===== config.mk =====
export PLATFORM = asap7
export DESIGN_NAME = edge_event_logger
export DESIGN_NICKNAME = d
export VERILOG_FILES = /design/src/rtl/edge_event_logger.sv
export SDC_FILE = /design/constraint.sdc
export NUM_CORES = 1
export LEC_CHECK = 0
export ABC_CLOCK_PERIOD_IN_PS = 560
export BUFFER_PORTS_ARGS = -buffer_cell BUFx2_ASAP7_75t_R
export CAP_MARGIN = 10
export CORE_UTILIZATION = 25
export CORNER = BC
export CTS_BUF_LIST = BUFx4_ASAP7_75t_R
export CTS_CLUSTER_DIAMETER = 30
export DETAILED_ROUTE_END_ITERATION = 10
export HOLD_SLACK_MARGIN = 12.0
export PLACE_DENSITY = 0.41
export SYNTH_ARGS = -nofsm -noshare
export SYNTH_HDL_FRONTEND = slang
export SYNTH_SLANG_ARGS = --single-unit
export TNS_END_PERCENT = 50

===== constraint.sdc =====
# times in ps, capacitances in fF
create_clock -name clk -period 560 [get_ports clk]
set_input_delay 56 -clock clk [delete_from_list [all_inputs] [get_ports clk]]
set_output_delay 56 -clock clk [all_outputs]
set_load 3 [all_outputs]

===== src/rtl/edge_event_logger.sv =====
// edge_event_logger: time-stamps nonzero edge vectors into a show-ahead FIFO with overflow tracking
module edge_event_logger #(
    parameter int W      = 8,
    parameter int TS_W   = 16,
    parameter int DEPTH  = 8,
    parameter int DROP_W = 8
) (
    input  logic                       clk,
    input  logic                       rst,
    input  logic [W-1:0]               edge_in,
    input  logic                       log_en,
    output logic                       evt_valid,
    input  logic                       evt_ready,
    output logic [W-1:0]               evt_edges,
    output logic [TS_W-1:0]            evt_ts,
    output logic [$clog2(DEPTH):0]     fill,
    output logic                       overflow,
    output logic [DROP_W-1:0]          drop_cnt,
    input  logic                       clr_ovf
);
    localparam int AW = $clog2(DEPTH);
    localparam int FW = AW + 1;

    logic [TS_W-1:0]   r_ts;
    logic [W-1:0]      r_mem_e [DEPTH];
    logic [TS_W-1:0]   r_mem_ts [DEPTH];
    logic [AW-1:0]     r_wptr;
    logic [AW-1:0]     r_rptr;
    logic [FW-1:0]     r_fill;
    logic              r_ovf;
    logic [DROP_W-1:0] r_drop;

    logic w_push;
    logic w_pop;
    logic w_full;
    logic w_wr;
    logic w_drop;

    assign w_push = log_en && (edge_in != '0);
    assign w_pop  = (r_fill != '0) && evt_ready;
    assign w_full = r_fill == FW'(DEPTH);
    // a pop in the same edge frees the slot, so a full FIFO still accepts the push
    assign w_wr   = w_push && (!w_full || w_pop);
    assign w_drop = w_push && w_full && !w_pop;

    // free-running timestamp, wraps silently
    always_ff @(posedge clk) begin
        if (rst) r_ts <= '0;
        else     r_ts <= r_ts + TS_W'(1);
    end

    // entry storage; stale contents are unreachable once fill is cleared
    always_ff @(posedge clk) begin
        if (w_wr) begin
            r_mem_e[r_wptr]  <= edge_in;
            r_mem_ts[r_wptr] <= r_ts;
        end
    end

    // pointers and occupancy
    always_ff @(posedge clk) begin
        if (rst) begin
            r_wptr <= '0;
            r_rptr <= '0;
            r_fill <= '0;
        end else begin
            if (w_wr)  r_wptr <= r_wptr + AW'(1);
            if (w_pop) r_rptr <= r_rptr + AW'(1);
            r_fill <= (w_wr && !w_pop) ? r_fill + FW'(1) :
                      (!w_wr && w_pop) ? r_fill - FW'(1) : r_fill;
        end
    end

    // sticky overflow and saturating drop counter; a drop beats a coincident clear
    always_ff @(posedge clk) begin
        if (rst) begin
            r_ovf  <= 1'b0;
            r_drop <= '0;
        end else if (w_drop) begin
            r_ovf  <= 1'b1;
            r_drop <= clr_ovf ? DROP_W'(1) : (&r_drop) ? r_drop : r_drop + DROP_W'(1);
        end else if (clr_ovf) begin
            r_ovf  <= 1'b0;
            r_drop <= '0;
        end
    end

    assign evt_valid = r_fill != '0;
    assign evt_edges = evt_valid ? r_mem_e[r_rptr]  : '0;
    assign evt_ts    = evt_valid ? r_mem_ts[r_rptr] : '0;
    assign fill      = r_fill;
    assign overflow  = r_ovf;
    assign drop_cnt  = r_drop;
endmodule


==> Yosys cells after proc, flatten, opt, wreduce, memory -nomap -nowiden <==
Memory sizes are Yosys's and may differ from the RTL's. A register that Yosys moved wholly into a read port is not among the register bits.
Index checks and enable logic that the tools add are counted.
{ "word_totals": {"elab_cells": 49, "out_inout_bits": 38, "mem_bits_rw": 192, "n_memories": 2, "input_bits": 13, "register_bits": 35} }
{ "op_classes": {"add_sub_neg": 6, "n_eq_ne": 2, "muxes": 16, "n_reduce_logical": 17} }
{ "mem_list": {"columns": ["memory", "depth", "width", "rd", "rd_ports_with_merged_regs", "write_ports", "line", "source"], "rows": [
  ["r_mem_ts", 8, 16, 1, 1, 1, "26", "logic [TS_W-1:0] r_mem_ts [DEPTH];"],
  ["r_mem_e", 8, 8, 1, 1, 1, "25", "logic [W-1:0] r_mem_e [DEPTH];"]
]} }
{ "ops": {"columns": ["cell", "count"], "rows": [
  ["8-bit two-way mux", 5],
  ["16-bit by 1-bit adder with 16-bit output (second input constant)", 1],
  ["16-bit two-way mux", 1],
  ["3-bit two-way mux", 4],
  ["8-bit by 1-bit adder with 8-bit output (second input constant)", 1],
  ["4-bit two-way mux", 2],
  ["8-bit AND reduction", 1],
  ["8-bit nonzero test", 1],
  ["1-bit logical AND", 7],
  ["3-bit by 1-bit adder with 3-bit output (second input constant)", 2],
  ["4-bit by 1-bit adder with 4-bit output (second input constant)", 1],
  ["4-bit equality test (second input constant)", 1],
  ["1-bit two-way mux", 4],
  ["2-bit nonzero test", 2],
  ["4-bit nonzero test", 1],
  ["4-bit by 1-bit subtractor with 4-bit output (second input constant)", 1],
  ["1-bit logical NOT", 3],
  ["2-bit inequality test (second input constant)", 1],
  ["2-bit AND reduction", 1],
  ["1-bit logical OR", 1]
]} }

==> Depth between registers and ports, before layout <==
Gate-level depths: netlist of run 1.
{ "logic_depth": {"depth_word": 8, "depth_mapped": 11, "mapped_depth_nobuf": 9} }

==> Worst setup path before layout of run 1 <==
No wires, ideal clock.
{ "synth_path": {"path_kind": "input to register", "start": "in edge_in[4]", "end": "reg r_fill[2] (netlist: fill[2])", "required_time_ps": 545.3, "arrival_ps": 252.2, "setup_ps": 14.7, "path_slack_ps": 293.1, "n_path_buf": 2, "cell_stages": 10, "path_cell_list": "BUFx2 -> OR4x1 -> OA221x2 -> BUFx6f -> AND2x4 -> INVx3 -> FAx1 -> AND4x1 -> OR3x1 -> AOI21x1"} }
{ "synth_via": {"elab_chain_cells": 6, "word_cells_on_any_way": 8, "classes_between": "mux (1); reduce/logical (7)"} }
{ "synth_rtl": {"columns": ["element", "line", "source"], "rows": [
  ["start, declared", "10", "input logic [W-1:0] edge_in,"],
  ["8-bit nonzero test (*)", "39", "assign w_push = log_en && (edge_in != '0);"],
  ["1-bit logical AND (*)", "39", null],
  ["1-bit logical AND (*)", "43", "assign w_wr = w_push && (!w_full || w_pop);"],
  ["1-bit logical NOT", "70", "(!w_wr && w_pop) ? r_fill - FW'(1) : r_fill;"],
  ["1-bit logical AND", "70", null],
  ["2-bit nonzero test (no line)", null, null],
  ["end signal, assigned", "69", "r_fill <= (w_wr && !w_pop) ? r_fill + FW'(1) :"],
  ["end, declared", "29", "logic [FW-1:0] r_fill;"]
]} }
Mark *: on every way between the ends. The rest lies on a longest branch, timed or not.
A chain may end at the register's enable or synchronous reset.

==> run_results.csv, run 1 <==
group,metric,value,unit
synth,ys_ff_latch,230,
routing,antenna_left,0,
sta,fin_tns_setup,0,ps
sta,fin_crit,440,ps
die,io_pins,51,
cells_and_area,regArea,67.1,sq um
sta,slew_headroom,27.2,%
hold_path,hold_path.class,"in2reg",
placed_design,numPortBuffers,50,
synth,syn-num-nets,1263,
worst_setup_path,cp-end-kind,"output pin",
clock_tree,clock-sinks,230,
synth,postSynthCellCount,1249,
global_routing,m4_usage,2.07,%
worst_setup_path,criticalPathCategory,"reg2out",
hold_path,hp-start,"edge_in[1]",
sta,rsz0062_at_grt,"no",
global_routing,busiest_layer,"M2",
cells_and_area,fin_cells,1522,
worst_setup_path,path_max_fanout,40,
synth,syn_area,158,sq um
worst_setup_path,cp-start-kind,"flip-flop",
clock_tree,clockRootBuffer,"BUFx4",
routing,routedWlPerCell,2.53,um
clock_tree,clk_pin_slew,13,ps
clock_tree,clk_latency,73,ps
routing,drtPass1Iterations,3,
routing,wl_m2,1.75,mm
sta,finalHoldViolations,0,
synth,synth.distinct_cells,34,
clock_tree,clockBufferDepth,3,
routing,drc,0,
sta,slew_violations,0,
routing,route.m3.wl,1.77,mm
placed_design,post-dp-hpwl,2.22,mm
clock_tree,cts_tree,"done",
placed_design,routabilityCongestion,0.519,
synth,ys_seq_area_share,42.3,%
job,drv_cap,0,
global_routing,track_usage,6.27,%
clock_tree,cts_max_level,2,
sta,post-route-period-util,78.5,%
routing,vias_per_cell,7.04,
cells_and_area,area_growth,7.16,%
sta,fin_skew,5.97,ps
synth,async_reset_ff_share,0,%
die,fp.dieH,27.2,um
die,dieArea,739,sq um
worst_setup_path,worstPathRequired,504,ps
sta,setup_viol,0,
placed_design,dp_cells,1427,
die,core,624,sq um
routing,wl_m4,246,um
clock_tree,cts_setup_buffers,0,
global_routing,use_m2,15.4,%
global_routing,grt_pass1_wl,5.67,mm
cells_and_area,fill_cells,2834,
global_routing,overflow,0,
sta,worstMarginPinSlew,233,ps
cells_and_area,antenna_cells,0,
sta,max_freq,2270,MHz
global_routing,gr-usage-m3,11.9,%
global_routing,grt_pass1_vias,9635,
routing,drtIter0Drc,227,
synth,syn_area_per_cell,0.127,sq um
pwr,power_density,12500,nW/um^2
worst_setup_path,reg2reg_from,"fill[2]",
cells_and_area,multi_input_area,77.2,sq um
synth,synth_top_flop_cell,"DFFHQNx1",
synth,yosysWarnings,1,
outcome,status,"complete, no violations",
die,rows,92,
die,die_x,27.2,um
global_routing,grt_max_degree,57,
pwr,power_leakage,109,nW
die,initial_core_util,25.4,%
routing,drt_wl_total,3.85,mm
routing,vias,10700,
pwr,peakVddDrop,1.95,mV
cells_and_area,nNetsFinal,1272,
clock_tree,cts_buffers,44,
worst_setup_path,cp.arrival,384,ps
cells_and_area,layout-drive-gt1-share,31.6,%
[flip-flops by register name, summed over array words and instances, names as in the netlist, named ones only]
name      flops
r_mem_ts    128
r_mem_e      64
r_ts         16
drop_cnt      8
fill          4
r_rptr        3
r_wptr        3
overflow      1
[area by class of cell]
class                      count  area share [%]
sequential                   230            39.5
timing repair buffer          75            3.37
clock inverter                 9           0.335
multi-input combinational    786            45.5
clock buffer                  70            4.21
tap                          231            3.97
inverter                     121            3.13
[metrics by stage]
step | hold WS [ps] | total power, W | utilization (%) | area (sq um) | setup WS [ps]
after floorplan | 35.2 | 0.00150 | - | 158 | 293
after global placement | 35.9 | 0.00160 | 25.8 | 161 | 163
after detailed placement | 36.2 | 0.00160 | 25.8 | 161 | 159
after CTS | 12.3 | 0.00214 | 27.2 | 170 | 113
after global routing | 12.6 | 0.00220 | 27.2 | 170 | 101
final | 19.1 | 0.00212 | 27.2 | 170 | 120
[cells by family (layout without fill, tap and decap cells)]
| kind of cell | Yosys count | after routing | share of synthesized area, % |
|---|---|---|---|
| simple gates | 445 | 445 | 25.1 |
| buf+inv | 233 | 275 | 8.95 |
| fa+ha+maj | 1 | 1 | 0.129 |
| xor+xnor | 11 | 11 | 1.11 |
| compound gates | 329 | 329 | 22.4 |
| flops | 230 | 230 | 42.3 |
[per-layer routing]
metal,share of wire [%],up-vias
M1,-,4196
M2,45,6024
M3,46,398
M4,6.4,94
M5,2.4,0
M6,0,0
M7,0,-
[worst paths after layout]
| check | to | slack [ps] | cells after the start |
|---|---|---|---|
| max reg2reg | r_mem_ts[1][4] | 197 | 5 |
| max | evt_edges[6] | 120 | 5 |
| min reg2reg | r_mem_ts[7][15] | 36 | 1 |
| min | r_mem_e[1][1] | 19 | 3 |
[layout by cell type (no fill, tap or decap), drive strengths merged]
master / instances
OA21: 53
XOR2: 6
AOI211: 2
NAND3: 1
OR2: 7
OR5: 6
AND2: 77
OA221: 1
AO21: 83
AO32: 1
DFFHQN: 230
OR3: 51
OA211: 98
OAI21: 8
INV: 130
BUF: 145
AND3: 86
NOR2: 45
AO22: 1
AOI21: 82
OR4: 14
AND4: 8
NOR3: 1
NAND2: 149
FA: 1
XNOR2: 5
[where the power goes]
part           internal (W)  leakage (nW)  switching [W]
combinational      0.000320          68.9       0.000274
clock              0.000299          5.67       0.000248
sequential         0.000870          34.6       0.000109
[synth_stat cells (2+ instances only)]
cell type,number,area share (%)
AND3x1,86,4.7
OAI21x1,8,0.59
AND4x1,7,0.45
BUFx2,84,3.9
OR3x1,51,2.8
OR2x2,7,0.39
NAND2x2,2,0.18
XNOR2x2,5,0.51
BUFx3,21,1.2
BUFx4f,4,0.29
OA211x2,98,7.2
AND2x4,2,0.18
AOI21x1,82,6.0
AO21x1,83,4.6
DFFHQNx1,230,42
OR4x1,13,0.84
AND2x2,75,4.1
NOR2x1,45,2.5
NAND2x1,147,8.1
OA21x2,53,3.4
XOR2x2,6,0.61
BUFx6f,3,0.28
INVx1,120,3.3
AOI211x1,2,0.22
OR5x1,6,0.44
[critical path, cell delays in order, from the launching register on]
cell and delay (ps):
DFFHQNx2 66, INVx1 97, OA211x2 68, OR3x1 21
OA211x2 27, BUFx2 20
[what timing repair did]
| item | CTS | global route |
|---|---|---|
| hold buffers | 14 | 2 |
| endpoints found under the hold margin | 53 | 3 |
| gates resized for setup | 0 | 0 |
(Power assumes the default switching activity.)
==> run 2: changes to the inputs <==
- ABC_AREA: unset -> 1
- ABC_CLOCK_PERIOD_IN_PS: 560 -> 455
- clock period: 560 -> 455 ps (I/O delays scaled with it)
==> run 2 against run 1 <==
Net effect:
- sequential power increased by 17%
- utilization decreased by 0.36 points
- design area about the same
- worst setup slack worse by 29 ps
- non-clock buffer count grew 13
- register-to-register slack got worse by 86 ps
- count of clock-buffer cells in the layout shrank 2
- combinational power rose by 60%
- via count up 6.3%
- critical path type unchanged
- largest cell class unchanged
- largest power group unchanged
==> run_results.csv, run 2 <==
group,metric,value,unit
global_routing,overflow,0,
clock_tree,cts_max_level,2,
synth,syn_area_per_cell,0.133,sq um
routing,vias,11400,
routing,routedWlPerCell,3.05,um
worst_setup_path,cp_top_family,"buffers and inverters",
sta,fin_crit,364,ps
routing,antenna_left,0,
clock_tree,cts_tree,"done",
global_routing,grt_max_degree,97,
die,fp.dieH,27.2,um
routing,drtIter0Drc,250,
synth,async_reset_ff_share,0,%
global_routing,grt_pass1_wl,6.50,mm
sta,hold_ws,17.1,ps
synth,postSynthCellCount,1196,
sta,max_freq,2750,MHz
synth,ys_seq_area_share,42.2,%
die,core,632,sq um
hold_path,hold_path.class,"in2reg",
pwr,peakVddDrop,4.07,mV
synth,ys_ff_latch,230,
placed_design,placed_area,161,sq um
hold_path,hp-start,"rst",
synth,yosys-top-cells-area,"DFFHQNx1, AO21x1, OAI21x1",
worst_setup_path,cp_common_cell,"AO21x1",
sta,fin_tns_setup,0,ps
routing,drt_wl_total,4.48,mm
placed_design,post-dp-hpwl,2.40,mm
worst_setup_path,cpMaxStageDelayCell,"INVx2",
worst_setup_path,path_cells,"INVx2, BUFx6f, AO21x1, AO21x1, AO32x1, NOR2x1, BUFx2",
synth,syn-num-nets,1210,
worst_setup_path,reg2reg_from,"fill[0]",
clock_tree,clockRootBuffer,"BUFx4",
clock_tree,clk_latency,73,ps
synth,yosysTopAreaCell,"DFFHQNx1",
worst_setup_path,cp.arrival,318,ps
pwr,power_density,16200,nW/um^2
sta,finalHoldViolations,0,
synth,yosysWarnings,1,
die,rows,93,
synth,yosysMostFrequentCell,"AO21x1",
synth,synth_top_cell_area_share,42.2,%
worst_setup_path,cpPeakStageDelay,47,ps
cells_and_area,antenna_cells,0,
worst_setup_path,cp-start-kind,"flip-flop",
outcome,status,"complete, no violations",
cells_and_area,fin_cells,1471,
synth,syn_area,159,sq um
sta,slew_violations,0,
clock_tree,cts_buffers,43,
job,drv_cap,0,
synth,synth_common_cells,"AO21x1, DFFHQNx1, OAI21x1, BUFx2, NOR2x1",
global_routing,grt_pass1_vias,10400,
synth,synth.distinct_cells,30,
placed_design,dp_cells,1380,
worst_setup_path,worstPathRequired,410,ps
die,io_pins,51,
worst_setup_path,cp-end-kind,"output pin",
cells_and_area,top_regs,"r_mem_ts x128, r_mem_e x64, r_ts x16",
clock_tree,clock-sinks,230,
cells_and_area,layout-drive-gt1-share,15.9,%
sta,fin_skew,4.97,ps
cells_and_area,final_cell_mix,"AO21x1, DFFHQNx1, OAI21x1, BUFx4, BUFx2",
sta,post-route-period-util,80.0,%
sta,rsz0062_at_grt,"no",
routing,drtPass1Iterations,4,
hold_path,hold_path_end,"drop_cnt[2]",
pwr,power_leakage,94.9,nW
worst_setup_path,r2r_cells,8,
synth,synth_top_flop_cell,"DFFHQNx1",
cells_and_area,largest_reg_flops,128,
cells_and_area,design_area,170,sq um
clock_tree,cts_resized,0,
cells_and_area,largest_register,"r_mem_ts",
routing,vias_per_cell,7.74,
sta,setup_viol,0,
worst_setup_path,worst-path-buf-inv,3,
global_routing,track_usage,7.23,%
cells_and_area,nNetsFinal,1223,
worst_setup_path,criticalPathCategory,"reg2out",
die,dieArea,741,sq um
clock_tree,clockBufferDepth,3,
placed_design,routabilityCongestion,0.526,
placed_design,numPortBuffers,50,
worst_setup_path,rr_endpoint,"r_mem_e[5][0]",
clock_tree,cts_setup_buffers,0,
sta,slew_headroom,41.3,%
worst_setup_path,reg2reg_slack,111,ps
die,initial_core_util,25.2,%
routing,drc,0,
hold_path,hold_path_depth,3,
worst_setup_path,path_max_fanout,45,
sta,worstMarginPinSlew,188,ps
die,die_x,27.2,um
clock_tree,clk_pin_slew,13,ps
cells_and_area,final_common_cell,"AO21x1",
cells_and_area,area_growth,6.74,%
-- run 2: cell types whose count changed after synthesis, sizes merged, moves of 51 or more --
cell,previous run,this run
OA211,98,0
INV,121,48
AOI21,82,19
AND2,77,8
AO21,83,389
OAI21,8,207
NAND2,149,35
OR3,51,0
-- run 2: timing repair --
action,4_1_cts,5_1_grt
endpoints found under the setup margin,0,0
hold buffers,17,0
endpoints found under the hold margin,67,0
-- run 2: through the flow --
stage / util, % / total power, W / setup slack (ps)
4_1_cts: 26.9 / 0.00277 / 85.5
6_report: 26.9 / 0.00275 / 91.2
5_1_grt: 26.9 / 0.00285 / 72.4
2_1_floorplan: - / 0.00198 / 221
3_5_place_dp: 25.5 / 0.00213 / 107
3_3_place_gp: 25.5 / 0.00212 / 108
-- run 2: cell families (layout without fill, tap and decap cells) --
| logic type | count (synthesis) | in the layout | share of synthesized area [%] |
|---|---|---|---|
| buffers and inverters | 168 | 210 | 7.96 |
| AO/OA/AOI/OAI | 644 | 644 | 40.1 |
| adder cells (fa/ha/maj) | 1 | 1 | 0.128 |
| flip-flops | 230 | 230 | 42.2 |
| AND/OR/NAND/NOR | 146 | 146 | 8.99 |
| XOR/XNOR | 7 | 7 | 0.706 |
-- run 2: cell type report --
class	count	area (sq um)
inverter	48	2.22
clock buffer	68	6.94
multi-input combinational	798	79.3
sequential	230	67.1
timing repair buffer	88	7.01
fill	2797	462
tap	233	6.79
clock inverter	6	0.394
-- run 2: per-layer routing --
layer / global-route usage [%] / vias up / wire length (um)
M1: - / 4226 / -
M2: 17.2 / 6601 / 1930
M3: 14.6 / 465 / 2160
M4: 1.94 / 92 / 299
M5: 1.34 / 0 / 95
M6: 0 / 0 / 0
M7: 0 / - / 0
-- run 2: power by group --
part           internal (W)  switching, W
combinational      0.000424      0.000525
sequential          0.00105     0.0000944
clock              0.000356      0.000299
-- run 2: worst max-delay path by stage --
stage / cells after the start / slack, ps / to
after floorplan: 11 / 221 / fill[2]
after global placement: 10 / 108 / r_wptr[1]
after detailed placement: 10 / 107 / r_wptr[1]
after CTS: 7 / 85 / evt_ts[5]
after global routing: 7 / 72 / evt_ts[5]
final: 7 / 91 / evt_ts[5]
-- run 2: worst reg2reg max path, delay by kind of cell, from the launching register on --
kind / cells / stage delay [ps]
buf+inv: 2 / 112
simple gates: 4 / 110
flops: 1 / 50
compound gates: 2 / 59
